**config.mk**
```make
export PLATFORM = ihp-sg13g2
export DESIGN_NAME = pipeline_hazard_controller
export DESIGN_NICKNAME = d
export VERILOG_FILES = /design/src/rtl/pipeline_hazard_controller.sv
export SDC_FILE = /design/constraint.sdc
export NUM_CORES = 1
export LEC_CHECK = 0
export BUFFER_PORTS_ARGS = -buffer_cell sg13g2_buf_2
export CAP_MARGIN = 10
export CORE_UTILIZATION = 30
export CTS_BUF_LIST = sg13g2_buf_2 sg13g2_buf_4 sg13g2_buf_8
export DETAILED_ROUTE_END_ITERATION = 10
export GPL_TIMING_DRIVEN = 0
export MAX_ROUTING_LAYER = Metal4
export PLACE_DENSITY = 0.49
export SYNTH_ARGS = -nofsm -noshare
export SYNTH_HDL_FRONTEND = slang
export SYNTH_SLANG_ARGS = --single-unit
```
**constraint.sdc**
```tcl
create_clock -name clk -period 1.84 [get_ports clk]
set_clock_uncertainty 0.1 [all_clocks]
set_input_delay 0 -clock clk [delete_from_list [all_inputs] [get_ports clk]]
set_output_delay 0 -clock clk [all_outputs]
set_load 0.1 [all_outputs]
```
**src/rtl/pipeline_hazard_controller.sv**
```systemverilog
// Pipeline hazard controller: tracks shadow EX/MEM/WB stages to produce stall,
// flush and bubble controls plus per-port EX operand forwarding selects.
module pipeline_hazard_controller #(
    parameter int REG_INDEX_WIDTH     = 5,
    parameter int READ_PORTS          = 2,
    parameter int MULTI_CYCLE_LATENCY = 4
) (
    input  logic                                  clk,
    input  logic                                  reset,
    input  logic                                  idValid,
    input  logic [READ_PORTS*REG_INDEX_WIDTH-1:0] idReadIndex,
    input  logic [READ_PORTS-1:0]                 idReadUsed,
    input  logic [REG_INDEX_WIDTH-1:0]            idWriteIndex,
    input  logic                                  idRegWrite,
    input  logic                                  idMemRead,
    input  logic                                  idMultiCycle,
    input  logic                                  exBranchTaken,
    output logic                                  holdPC,
    output logic                                  holdIFID,
    output logic                                  flushIFID,
    output logic                                  bubbleIDEX,
    output logic                                  holdIDEX,
    output logic                                  bubbleEXMEM,
    output logic [READ_PORTS*2-1:0]               forwardSelect,
    output logic                                  exBusy
);

    localparam int W  = REG_INDEX_WIDTH;
    localparam int CW = $clog2(MULTI_CYCLE_LATENCY);
    localparam logic [CW-1:0] MC_RELOAD = CW'(MULTI_CYCLE_LATENCY - 1);

    // EX shadow stage
    logic                      exValidReg;
    logic                      exRegWriteReg;
    logic                      exMemReadReg;
    logic [W-1:0]              exWriteIndexReg;
    logic [READ_PORTS*W-1:0]   exReadIndexReg;
    logic [READ_PORTS-1:0]     exReadUsedReg;
    // MEM/WB only feed forwarding, so their memRead flag is not kept
    logic                      memValidReg;
    logic                      memRegWriteReg;
    logic [W-1:0]              memWriteIndexReg;
    logic                      wbValidReg;
    logic                      wbRegWriteReg;
    logic [W-1:0]              wbWriteIndexReg;
    logic [CW-1:0]             mcCountReg;

    logic                      busy;
    logic                      exSource;
    logic                      memSource;
    logic                      wbSource;
    logic                      loadUse;
    logic                      branchMode;
    logic                      loadUseMode;
    logic                      normalMode;
    logic [READ_PORTS-1:0]     portLoadHit;

    assign busy      = (mcCountReg != '0);
    assign exSource  = exValidReg  & exRegWriteReg  & (exWriteIndexReg  != '0);
    assign memSource = memValidReg & memRegWriteReg & (memWriteIndexReg != '0);
    assign wbSource  = wbValidReg  & wbRegWriteReg  & (wbWriteIndexReg  != '0);

    genvar gi;
    generate
        for (gi = 0; gi < READ_PORTS; gi++) begin : gPort
            logic [W-1:0] exIdx;
            logic         memHit;
            logic         wbHit;

            assign portLoadHit[gi] = idReadUsed[gi] &
                                     (idReadIndex[gi*W +: W] == exWriteIndexReg);

            // Forwarding looks only at registered state, never at ID inputs
            assign exIdx  = exReadIndexReg[gi*W +: W];
            assign memHit = exReadUsedReg[gi] & memSource & (memWriteIndexReg == exIdx);
            assign wbHit  = exReadUsedReg[gi] & wbSource  & (wbWriteIndexReg  == exIdx);
            assign forwardSelect[gi*2 +: 2] = memHit ? 2'b10 : (wbHit ? 2'b01 : 2'b00);
        end
    endgenerate

    assign loadUse     = idValid & exSource & exMemReadReg & (|portLoadHit);
    assign branchMode  = ~busy & exBranchTaken & exValidReg;
    assign loadUseMode = ~busy & ~branchMode & loadUse;
    assign normalMode  = ~busy & ~branchMode & ~loadUse;

    assign holdPC      = busy | loadUseMode;
    assign holdIFID    = busy | loadUseMode;
    assign flushIFID   = branchMode;
    assign bubbleIDEX  = branchMode | loadUseMode;
    assign holdIDEX    = busy;
    assign bubbleEXMEM = busy;
    assign exBusy      = busy;

    always_ff @(posedge clk or posedge reset) begin
        if (reset) begin
            exValidReg       <= 1'b0;
            exRegWriteReg    <= 1'b0;
            exMemReadReg     <= 1'b0;
            exWriteIndexReg  <= '0;
            exReadIndexReg   <= '0;
            exReadUsedReg    <= '0;
            memValidReg      <= 1'b0;
            memRegWriteReg   <= 1'b0;
            memWriteIndexReg <= '0;
            wbValidReg       <= 1'b0;
            wbRegWriteReg    <= 1'b0;
            wbWriteIndexReg  <= '0;
            mcCountReg       <= '0;
        end else begin
            wbValidReg      <= memValidReg;
            wbRegWriteReg   <= memRegWriteReg;
            wbWriteIndexReg <= memWriteIndexReg;

            if (busy) begin
                memValidReg    <= 1'b0;
                memRegWriteReg <= 1'b0;
                mcCountReg     <= mcCountReg - 1'b1;
            end else begin
                memValidReg      <= exValidReg;
                memRegWriteReg   <= exRegWriteReg;
                memWriteIndexReg <= exWriteIndexReg;
            end

            if (normalMode) begin
                exValidReg      <= idValid;
                exRegWriteReg   <= idRegWrite;
                exMemReadReg    <= idMemRead;
                exWriteIndexReg <= idWriteIndex;
                exReadIndexReg  <= idReadIndex;
                exReadUsedReg   <= idReadUsed;
                if (idValid && idMultiCycle) begin
                    mcCountReg <= MC_RELOAD;
                end
            end else if (!busy) begin
                exValidReg    <= 1'b0;
                exRegWriteReg <= 1'b0;
                exMemReadReg  <= 1'b0;
                exReadUsedReg <= '0;
            end
        end
    end

endmodule

```
# [After elaboration in Yosys (flattened, before gate mapping)]
# Index checks and enable logic that the tools add are counted.
[classes] add_sub_neg=1 eq_ne=7 muxes=15 bitwise=29 reduce_logical=6
[op_table] operator="equality test 5 bit" n=6
[op_table] operator="AND 1 bit" n=24
[op_table] operator="nonzero test 5 bit" n=3
[op_table] operator="2-to-1 mux 2 bit" n=7
[op_table] operator="2-to-1 mux 1 bit" n=8
[op_table] operator="inverter 1 bit" n=3
[op_table] operator="inequality test 2 x 1 -> 1 bit (second input constant)" n=1
[op_table] operator="bitwise OR 1 bit" n=2
[op_table] operator="nonzero test 2 bit" n=1
[op_table] operator="OR reduction 2 bit" n=1
[op_table] operator="subtractor 2 x 1 -> 2 bit (second input constant)" n=1
[op_table] operator="logical AND 1 bit" n=1
[word_totals] register_bits=36 output_inout_bits=11 elab_cells=71

# [Longest topological paths before layout]
# Gate-level depths: netlist of run 1.
[logic_depth] word_depth=8 ltp_mapped=7 ltp_nobuf=5

# [Worst setup path before layout of run 1]
# OpenSTA, ideal clock, no wires.
[synth_timing] path_kind="register to output" startpoint="register mcCountReg[0]" endpoint="output port holdPC" t_arrival_ns=1.531 required_ns=1.740 setup_slack_ns=0.209 stages_incl_launch_ff=5 n_path_buf=1 path_cell_list="dfrbpq_1 nor2_1 inv_1 a21o_1 buf_1"
[synth_between] elab_chain_len=8
[synth_rtl] item="start: declaration" line="46" text="logic [CW-1:0] mcCountReg;"
[synth_rtl] item="start signal: assignment" line="117" text="mcCountReg <= mcCountReg - 1'b1;"
[synth_rtl] item="nonzero test 2 bit *" line="58" text="assign busy = (mcCountReg != '0);"
[synth_rtl] item="via bubbleEXMEM" line="23" text="output logic bubbleEXMEM,"
[synth_rtl] item="inverter 1 bit" line="82, 83"
[synth_rtl] item="AND 1 bit (2 in series)" line="82" text="assign branchMode = ~busy & exBranchTaken & exValidReg;"
[synth_rtl] item="inverter 1 bit" line="83" text="assign loadUseMode = ~busy & ~branchMode & loadUse;"
[synth_rtl] item="AND 1 bit (2 in series)" line="83"
[synth_rtl] item="bitwise OR 1 bit *"
[synth_rtl] item="end: declaration" line="18" text="output logic holdPC,"
# Mark *: on every way through the listed nets, which the timed path passes. The rest lies on a longest branch.

# [Worst setup path after layout of run 1]
[layout_timing] startpoint="register exWriteIndexReg[0]" endpoint="register exReadIndexReg[7]"
[layout_between] elab_chain_len=7 elab_cells_between_ends=12 cone_classes="eq/ne (2); bitwise (8); reduce/logical (2)"
[layout_rtl] item="start: declaration" line="36" text="logic [W-1:0] exWriteIndexReg;"
[layout_rtl] item="start signal: assignment" line="128" text="exWriteIndexReg <= idWriteIndex;"
[layout_rtl] item="nonzero test 5 bit" line="59" text="assign exSource = exValidReg & exRegWriteReg & (exWriteIndexReg != '0);"
[layout_rtl] item="AND 1 bit" line="59"
[layout_rtl] item="AND 1 bit (2 in series)" line="81" text="assign loadUse = idValid & exSource & exMemReadReg & (|portLoadHit);"
[layout_rtl] item="AND 1 bit *" line="81"
[layout_rtl] item="inverter 1 bit *" line="84" text="assign normalMode = ~busy & ~branchMode & ~loadUse;"
[layout_rtl] item="AND 1 bit *" line="84"
[layout_rtl] item="end signal: assignment" line="129" text="exReadIndexReg <= idReadIndex;"
[layout_rtl] item="end: declaration" line="37" text="logic [READ_PORTS*W-1:0] exReadIndexReg;"
# Mark *: on every way between the ends. The rest lies on a longest branch, timed or not.
# A chain may end at the register's enable or synchronous reset.

==> results.py, run 1 <==
metrics = {
    "run_status": {
        "status": "completed",
    },
    "routing": {
        "drt-total-wl_um": 6280,
        "drt_pass1_iterations": 2,
        "detail_route.wl_per_cell_um": 26.5,
        "routed-wl-metal4_um": 10,
        "drc": 0,
        "vias": 1283,
        "first_iter_violations": 31,
        "drt-metal2-wl_um": 3740,
        "detail-route-antenna-nets": 0,
        "via_per_inst": 5.41,
        "wl_metal3_um": 2530,
    },
    "yosys": {
        "synth_top_area_frac": 0.543,
        "syn_area_mm2": 0.00325,
        "syn_avg_cell_area_um2": 20.8,
        "ys_warn_count": 1,
        "synth_cell_types": 25,
        "syn_nets": 180,
        "netlist_top_cells_area": "dfrbpq_1 54%, xor2_1 11%, mux2_1 7.8%",
        "ys_ff_latch": 36,
        "syn_inst": 156,
        "synth_area_leader_cell": "dfrbpq_1",
        "synth_seq_area_share": 0.543,
    },
    "critical_path": {
        "crit_buf_inv": 3,
        "critPathRequiredTime_ns": 1.85,
        "path_cells": "xor2_1, nor4_2, a22oi_1, o21ai_1, buf_4, buf_16, buf_2, mux2_1",
        "critPathTopFamily": "buffers and inverters",
        "critPathKind": "reg2reg",
        "crit_fanout": 8,
        "cpPeakStageDelay_ns": 0.24,
        "end_kind": "flop",
        "cpMaxStageDelayCell": "dfrbpq_1",
        "arrival_ns": 1.68,
        "worstSetupStartpointType": "flop",
    },
    "power": {
        "peakVddDrop_mv": 5.57,
        "powerDensity_mw_per_mm2": 812,
        "p_leak_nw": 426,
        "p_total_mw": 3.37,
    },
    "global_route": {
        "grt_pass1_wl_um": 9880,
        "grt_max_degree": 9,
        "antenna_found_initial": 0,
        "grt_pass1_vias": 1457,
        "grt-ovfl-total": 0,
        "grt_usage": 0.0677,
    },
    "sta": {
        "setup_ws_ns": 0.173,
        "drv_slew": 0,
        "finalCritPeriodShare": 0.906,
        "drv_fanout": 0,
        "relSlewSlack": 0.905,
        "period_needed_ns": 1.67,
        "max_freq_mhz": 600,
        "hold_viol": 0,
        "tns_ns": 0,
        "rsz0062_at_grt": "no",
        "worst_slew_pin_slew_ns": 0.237,
        "setup_viol": 0,
    },
    "run": {
        "maxCapViolCount": 0,
    },
    "clock_tree": {
        "cts-root-buf": "buf_4",
        "cts_made_buffers": 9,
        "cts_tree": "built",
        "cts_htree_levels": 3,
        "clockBufferDepth": 2,
        "clk_pin_slew_ns": 0.04,
        "clock_latency_ns": 0.23,
        "cts.sinks": 36,
    },
    "placed_design": {
        "dp_hpwl_um": 4700,
        "gp_congestion": 0.585,
        "pre_cts_slack_ns": 0.0366,
        "io_buffers": 34,
    },
    "die": {
        "die_area_mm2": 0.0193,
        "io_pins": 35,
        "fp-row-count": 27,
        "fp.dieH_um": 139,
        "core_area_mm2": 0.0106,
        "taps": 0,
        "start_util": 0.307,
        "die_w_um": 139,
    },
    "final_layout": {
        "syn_to_final_growth_pct": 27.7,
        "drive_above_1_share": 0.232,
        "multi_input_comb_area_mm2": 0.00137,
        "nFillCells": 674,
        "seq_area_mm2": 0.00176,
        "layout.nets": 259,
        "diodes": 0,
    },
    "hold_path": {
        "hold_path_class": "in2reg",
    },
}
power breakdown:
group          internal [mW]  total (mW)  switching (mW)
clock network          0.185       0.371           0.185
registers               1.58        1.84           0.266
logic                  0.605        1.16           0.553
registers in the layout (all words and copies together), names as in the netlist:
name	count
wbRegWriteReg	1
exRegWriteReg	1
memWriteIndexReg	5
exMemReadReg	1
wbValidReg	1
exWriteIndexReg	5
exReadUsedReg	2
memValidReg	1
wbWriteIndexReg	5
exReadIndexReg	10
mcCountReg	2
memRegWriteReg	1
exValidReg	1
synth_stat cells:
cell / number
a21o_1: 1
a21oi_1: 1
a22oi_1: 1
and2_1: 7
and4_1: 1
buf_1: 6
buf_16: 1
buf_4: 1
dfrbpq_1: 36
inv_1: 3
mux2_1: 14
mux2_2: 6
nand2_1: 13
nand2b_1: 2
nand3_1: 6
nor2_1: 4
nor2b_1: 1
nor3_1: 2
nor4_1: 6
nor4_2: 2
o21ai_1: 10
or2_1: 1
or4_1: 1
xnor2_1: 6
xor2_1: 24
worst reg2reg max path, stage by stage (launching register included):
cell and delay (ns):
dfrbpq_1 0.24, xor2_1 0.13, nor4_2 0.19, a22oi_1 0.17
o21ai_1 0.13, buf_4 0.15, buf_16 0.09, buf_2 0.15
mux2_1 0.19
cells by family after synthesis:
family,Yosys count,share of synthesized area
muxes,20,0.115
xor gates and xnor gates,30,0.134
buffers and inverters,11,0.0369
AOI/OAI and AO/OA,13,0.0380
DFF,36,0.543
and+or+nand+nor,46,0.133
path summary, 6_finish.rpt:
kind                       slack (ns)            endpoint                from  cells past startpoint
setup reg to reg                 0.17   exReadIndexReg[7]  exWriteIndexReg[0]                      8
hold / removal                   0.07       mcCountReg[0]       exBranchTaken                      5
min in group asynchronous        0.12          wbValidReg               reset                      3
setup / recovery                 0.17   exReadIndexReg[7]  exWriteIndexReg[0]                      8
hold reg to reg                  0.11          wbValidReg         memValidReg                      0
max in group asynchronous        0.97  wbWriteIndexReg[2]               reset                      5
cell type report:
class	count	area share
multi-input combinational	109	0.329
timing repair buffer	68	0.181
inverter	3	0.00393
buffer	8	0.0249
clock inverter	4	0.00524
clock buffer	9	0.0315
sequential	36	0.425
metal layers:
layer,vias to the layer above,GRT usage,share of wire
Metal1,723,-,-
Metal2,556,0.133,0.60
Metal3,4,0.0697,0.40
Metal4,0,0,0.0016
Metal5,-,-,0
metrics by stage:
stage                     hold WS, ns  cells   util  cell area (um^2)
after floorplan               0.00506    156      -              3250
after global placement         0.0755    190  0.336              3560
after detailed placement       0.0734    198  0.342              3620
after CTS                      0.0610    232  0.389              4110
after global routing           0.0818    237  0.392              4150
final                          0.0733    237  0.392              4150
cells in the final DEF, fill, tap and decap left out:
master,instances
a21o_1,1
a21oi_1,1
a22oi_1,1
and2_1,7
and4_1,1
buf_1,17
buf_16,1
buf_2,36
buf_4,10
dfrbpq_1,36
dlygate4sd3_1,21
inv_1,7
mux2_1,14
mux2_2,6
nand2_1,13
nand2b_1,2
nand3_1,6
nor2_1,4
nor2b_1,1
nor3_1,2
nor4_1,6
nor4_2,2
o21ai_1,10
or2_1,1
or4_1,1
xnor2_1,6
xor2_1,24
repair_timing:
item	4_1_cts	5_1_grt
setup buffers	0	5
endpoints found under the setup margin	0	9
hold buffers	21	0
resized for setup	0	1
endpoints found under the hold margin	22	0
Power figures use the tool's default switching activity.
==> inputs of run 2 (changes only) <==
Settings changed: ABC_AREA set to 1.
==> results.py, run 2 <==
metrics = {
    "run_status": {
        "status": "completed",
    },
    "global_route": {
        "grt_usage": 0.0687,
        "grt_max_degree": 9,
        "use_metal3": 0.0724,
        "top_usage_layer": "Metal2",
        "antenna_found_initial": 0,
        "grt_pass1_vias": 1571,
        "grt_pass1_wl_um": 10500,
        "grtUsagemetal4": 0,
        "grt-ovfl-total": 0,
        "use_metal2": 0.132,
    },
    "die": {
        "io_pins": 35,
        "taps": 0,
        "fp.dieH_um": 141,
        "start_util": 0.314,
        "die_w_um": 141,
        "core_area_mm2": 0.0108,
        "die_area_mm2": 0.0200,
        "fp-row-count": 27,
    },
    "critical_path": {
        "worstSetupStartpointType": "flop",
        "end_kind": "flop",
        "critPathRequiredTime_ns": 1.85,
        "arrival_ns": 1.58,
        "r2r_slack_ns": 0.26,
        "startpoint": "mcCountReg[1]",
        "critPathCapture": "mcCountReg[1]",
        "r2r_end": "mcCountReg[1]",
        "critPathKind": "reg2reg",
        "crit_fanout": 8,
        "r2r_cells": 10,
        "rr_startpoint": "mcCountReg[1]",
    },
    "power": {
        "swShare": 0.353,
        "peakVddDrop_mv": 6.11,
        "p_comb_frac": 0.389,
        "power_switching_mw": 1.29,
        "power_frac_seq": 0.509,
        "p_clk_frac": 0.102,
        "powerDensity_mw_per_mm2": 847,
        "p_int_mw": 2.36,
        "p_leak_nw": 425,
    },
    "clock_tree": {
        "cts_tree": "built",
        "clk_pin_slew_ns": 0.04,
        "cts.sinks": 36,
        "cts-root-buf": "buf_4",
        "clockBufferDepth": 2,
        "clock_latency_ns": 0.23,
        "cts_made_buffers": 9,
        "cts_htree_levels": 3,
    },
    "routing": {
        "drt-total-wl_um": 6630,
        "detail_route.wl_per_cell_um": 23.0,
        "first_iter_violations": 62,
        "via_per_inst": 5.06,
        "drt_pass1_iterations": 4,
        "detail-route-antenna-nets": 0,
        "vias": 1457,
        "drc": 0,
    },
    "sta": {
        "relSlewSlack": 0.899,
        "rsz0062_at_grt": "no",
        "period_needed_ns": 1.58,
        "hold_viol": 0,
        "setup_viol": 0,
        "worst_slew_pin_slew_ns": 0.252,
        "drv_fanout": 0,
        "tns_ns": 0,
        "drv_slew": 0,
        "max_freq_mhz": 635,
        "finalCritPeriodShare": 0.856,
    },
    "yosys": {
        "synth_area_leader_cell": "dfrbpq_1",
        "syn_avg_cell_area_um2": 16.4,
        "synth_seq_area_share": 0.520,
        "ys_ff_latch": 36,
        "syn_area_mm2": 0.00339,
        "synthFlopType": "dfrbpq_1",
        "netlist_top_cells_area": "dfrbpq_1 52%, xor2_1 6.4%, o21ai_1 5.9%",
        "ys_top_cells_by_count": "36 x dfrbpq_1, 26 x nand2_1, 24 x inv_1",
        "synth_cell_types": 22,
        "synth_top_area_frac": 0.520,
        "yosysMostFrequentCell": "dfrbpq_1",
        "ys_warn_count": 1,
        "syn_inst": 207,
        "syn_nets": 231,
    },
    "final_layout": {
        "layout.nets": 310,
        "diodes": 0,
        "final_common_cell": "dfrbpq_1",
        "nFillCells": 696,
        "mostFrequentLayoutCells": "36 x dfrbpq_1, 34 x buf_2, 28 x inv_1, 25 x nand2_1, 23 x dlygate4sd3_1",
        "syn_to_final_growth_pct": 27.1,
        "finalNonFillerCells": 288,
        "regMostFlops": "exReadIndexReg",
        "drive_above_1_share": 0.236,
        "largest_reg_flops": 10,
    },
    "run": {
        "maxCapViolCount": 0,
    },
    "hold_path": {
        "hold_path_class": "in2reg",
    },
    "placed_design": {
        "io_buffers": 34,
        "gp_congestion": 0.579,
        "dp_hpwl_um": 5130,
        "placedCellCount": 252,
    },
}
## run 2: cell count changes after synthesis, sizes merged, moves of 3 or more
cell   delta
nand2    +28
inv      +24
mux2     -18
nor2     +13
o21ai    +12
xor2      -9
and2      -7
nor4      -6
nand4     +5
a21oi     +4
xnor2     +4
nor3      +3
## run 2: power by group through the flow
| stage | Clock (mW) | Sequential [mW] | Combinational [mW] |
|---|---|---|---|
| after floorplan | 0 | 1.79 | 1.11 |
| after global placement | 0 | 1.88 | 1.34 |
| after detailed placement | 0 | 1.88 | 1.39 |
| after CTS | 0.382 | 1.87 | 1.44 |
| after global routing | 0.414 | 1.91 | 1.55 |
| final | 0.373 | 1.86 | 1.42 |
## run 2: cell families after synthesis
group / share of synthesized area
muxes: 0.0107
xor gates and xnor gates: 0.107
DFF: 0.520
buffers and inverters: 0.0798
and+or+nand+nor: 0.210
AOI/OAI and AO/OA: 0.0723
## run 2: worst min path at each step
stage                     cells past startpoint                  to             from  slack [ns]
after detailed placement                      3  exWriteIndexReg[0]  idWriteIndex[0]        0.08
after CTS                                     6          exValidReg    exBranchTaken      0.0006
after floorplan                               2    exReadUsedReg[0]    idReadUsed[0]       0.003
after global routing                          3  wbWriteIndexReg[1]            reset        0.01
final                                         6          exValidReg    exBranchTaken        0.01
after global placement                        3  exWriteIndexReg[2]  idWriteIndex[2]        0.07
## run 2: critical path, cell delays in order (launching register included)
cell and delay (ns):
dfrbpq_1 0.21, nor2_2 0.08, inv_4 0.03, buf_1 0.16, nor2_2 0.07, nand2_2 0.04, inv_2 0.03, nor2_2 0.10
nand4_1 0.15, dlygate4sd3_1 0.43, nand2_1 0.05
## run 2: routing by layer
metal | vias to the layer above | part of all wire | wire [um]
Metal5 | - | 0 | 0
Metal4 | 0 | 0.0029 | 19
Metal3 | 8 | 0.41 | 2730
Metal2 | 609 | 0.58 | 3880
Metal1 | 840 | - | -
## run 2: timing repair
action,4_1_cts,5_1_grt
hold buffers,23,0
resized for setup,0,0
setup buffers,0,0
hold endpoints to repair,22,0
setup endpoints to repair,0,0
## run 2: stage by stage
| stage | hold slack [ns] | power [mW] | util | instance area (um^2) | setup WS [ns] |
|---|---|---|---|---|---|
| 2_1_floorplan | 0.00312 | 2.89 | - | 3390 | 0.205 |
| 3_3_place_gp | 0.0743 | 3.22 | 0.343 | 3700 | 0.520 |
| 3_5_place_dp | 0.0754 | 3.27 | 0.351 | 3780 | 0.245 |
| 4_1_cts | 0.000606 | 3.68 | 0.400 | 4310 | 0.223 |
| 5_1_grt | 0.0150 | 3.87 | 0.400 | 4310 | 0.120 |
| 6_report | 0.0104 | 3.65 | 0.400 | 4310 | 0.264 |
## run 2: layout make-up
cell class / instances / area [um^2] / share of cell area
sequential: 36 / 1760 / 0.409
multi-input combinational: 135 / 1360 / 0.315
timing repair buffer: 68 / 764 / 0.177
inverter: 27 / 156 / 0.0362
clock buffer: 9 / 131 / 0.0303
buffer: 9 / 114 / 0.0265
clock inverter: 4 / 21.8 / 0.00505
==> inputs of run 3 (changes only) <==
Settings changed: SETUP_SLACK_MARGIN set to 0.05, TNS_END_PERCENT set to 5.
Clock period 1.84 ns to 2 ns, I/O delays scaled along.
==> results.py, run 3 (same netlist as run 2, synthesis figures left out) <==
metrics = {
    "die": {
        "start_util": 0.314,
        "die_w_um": 141,
        "fp-row-count": 27,
        "taps": 0,
        "io_pins": 35,
        "core_area_mm2": 0.0108,
        "die_area_mm2": 0.0200,
        "fp.dieH_um": 141,
    },
    "placed_design": {
        "dp_hpwl_um": 5090,
        "io_buffers": 34,
        "gp_congestion": 0.587,
        "place_area_mm2": 0.00377,
        "pre_cts_slack_ns": 0.392,
        "placedCellCount": 251,
    },
    "sta": {
        "tns_ns": 0,
        "worst_slew_pin_slew_ns": 0.255,
        "period_needed_ns": 1.58,
        "finalCritPeriodShare": 0.792,
        "rsz0062_at_grt": "no",
        "setup_ws_ns": 0.415,
        "max_freq_mhz": 631,
        "drv_fanout": 0,
        "drv_slew": 0,
        "hold_viol": 0,
        "relSlewSlack": 0.898,
        "setup_viol": 0,
        "holdWs_ns": 0.0312,
    },
    "clock_tree": {
        "cts-root-buf": "buf_4",
        "clk_pin_slew_ns": 0.04,
        "clockBufferDepth": 2,
        "cts.sinks": 36,
        "cts_made_buffers": 9,
        "cts_tree": "built",
        "cts_setup_buffers": 0,
        "cts_htree_levels": 3,
        "clock_latency_ns": 0.22,
    },
    "routing": {
        "drc": 0,
        "drt_pass1_iterations": 4,
        "vias": 1514,
        "detail_route.wl_per_cell_um": 23.1,
        "via_per_inst": 5.28,
        "first_iter_violations": 91,
        "drt-total-wl_um": 6620,
        "detail-route-antenna-nets": 0,
    },
    "critical_path": {
        "path_cells": "nor2_2, inv_4, buf_1, nor2_2, nand2_2, inv_2, nor2_2, nand2_2, buf_8, buf_1, nand2_2, o21ai_1",
        "crit_fanout": 8,
        "cpPeakStageDelay_ns": 0.23,
        "r2r_end": "exReadIndexReg[8]",
        "worstSetupStartpointType": "flop",
        "critPathRequiredTime_ns": 1.99,
        "critPathKind": "reg2reg",
        "r2r_slack_ns": 0.42,
        "cpMaxStageDelayCell": "buf_1",
        "rr_startpoint": "mcCountReg[1]",
        "arrival_ns": 1.58,
        "r2r_cells": 12,
        "end_kind": "flop",
    },
    "power": {
        "peakVddDrop_mv": 11.3,
        "power_switching_mw": 1.18,
        "power_frac_seq": 0.510,
        "p_leak_nw": 426,
        "p_clk_frac": 0.100,
        "p_int_mw": 2.17,
        "powerDensity_mw_per_mm2": 781,
        "p_comb_frac": 0.390,
        "swShare": 0.352,
    },
    "global_route": {
        "grt_pass1_wl_um": 10700,
        "grt_usage": 0.0687,
        "grt_max_degree": 9,
        "grt-ovfl-total": 0,
        "antenna_found_initial": 0,
        "grt_pass1_vias": 1610,
    },
    "hold_path": {
        "whs_path_depth": 6,
        "hold_path_class": "in2reg",
        "hp-start": "exBranchTaken",
        "min_to": "mcCountReg[0]",
    },
    "final_layout": {
        "final_common_cell": "dfrbpq_1",
        "final_cell_area_mm2": 0.00430,
        "mostFrequentLayoutCells": "36 x dfrbpq_1, 34 x buf_2, 28 x inv_1, 26 x nand2_1, 23 x dlygate4sd3_1",
        "syn_to_final_growth_pct": 26.8,
        "regMostFlops": "exReadIndexReg",
        "finalNonFillerCells": 287,
        "largest_reg_flops": 10,
        "diodes": 0,
        "drive_above_1_share": 0.233,
        "layout.nets": 309,
    },
    "run_status": {
        "status": "completed",
    },
    "run": {
        "maxCapViolCount": 0,
    },
}
run 3: worst max-delay path by stage:
| stage | depth (start not counted) | slack, ns | endpoint | start |
|---|---|---|---|---|
| 2_1_floorplan | 9 | 0.14 | holdPC | mcCountReg[0] |
| 3_3_place_gp | 10 | 0.68 | exReadIndexReg[4] | exWriteIndexReg[1] |
| 3_5_place_dp | 12 | 0.39 | exReadIndexReg[6] | mcCountReg[0] |
| 4_1_cts | 12 | 0.39 | exReadIndexReg[6] | mcCountReg[1] |
| 5_1_grt | 12 | 0.26 | exReadIndexReg[6] | mcCountReg[1] |
| 6_report | 12 | 0.42 | exReadIndexReg[8] | mcCountReg[1] |
run 3: power by group through the flow:
stage | clock network (mW) | registers (mW) | logic, mW
2_1_floorplan | 0 | 1.64 | 1.02
3_3_place_gp | 0 | 1.74 | 1.22
3_5_place_dp | 0 | 1.73 | 1.27
4_1_cts | 0.349 | 1.72 | 1.32
5_1_grt | 0.379 | 1.76 | 1.43
6_report | 0.337 | 1.71 | 1.31
run 3: worst max-delay path: cells and delay by family (launching register included):
family,cells,cell delay (ns)
compound gates,1,0.04
buf+inv,5,0.57
flops,1,0.20
simple gates,6,0.56
run 3: metrics by stage:
| stage | power (mW) | utilization |
|---|---|---|
| floorplan | 2.66 | - |
| global placement | 2.96 | 0.343 |
| detailed placement | 3.00 | 0.350 |
| CTS | 3.39 | 0.399 |
| global route | 3.57 | 0.399 |
| finish | 3.36 | 0.399 |
run 3: cell type report:
cell class | instances | area, um^2
repair buffers | 67 | 757
multi-input cells | 135 | 1360
plain buffers | 9 | 114
flip-flops and latches | 36 | 1760
inverters | 27 | 156
clock inverters | 4 | 21.8
fillers | 700 | 6480
clock buffers | 9 | 131
run 3: what timing repair did:
item	CTS	global route
hold buffers	23	0
endpoints found under the hold margin	22	0
gates resized for setup	0	0
run 3: per-layer routing:
metal	vias up	GRT usage	share of wire	routed length [um]
Metal5	-	-	0	0
Metal1	840	-	-	-
Metal3	19	0.0746	0.43	2840
Metal4	0	0.00163	0.020	130
Metal2	655	0.128	0.55	3640
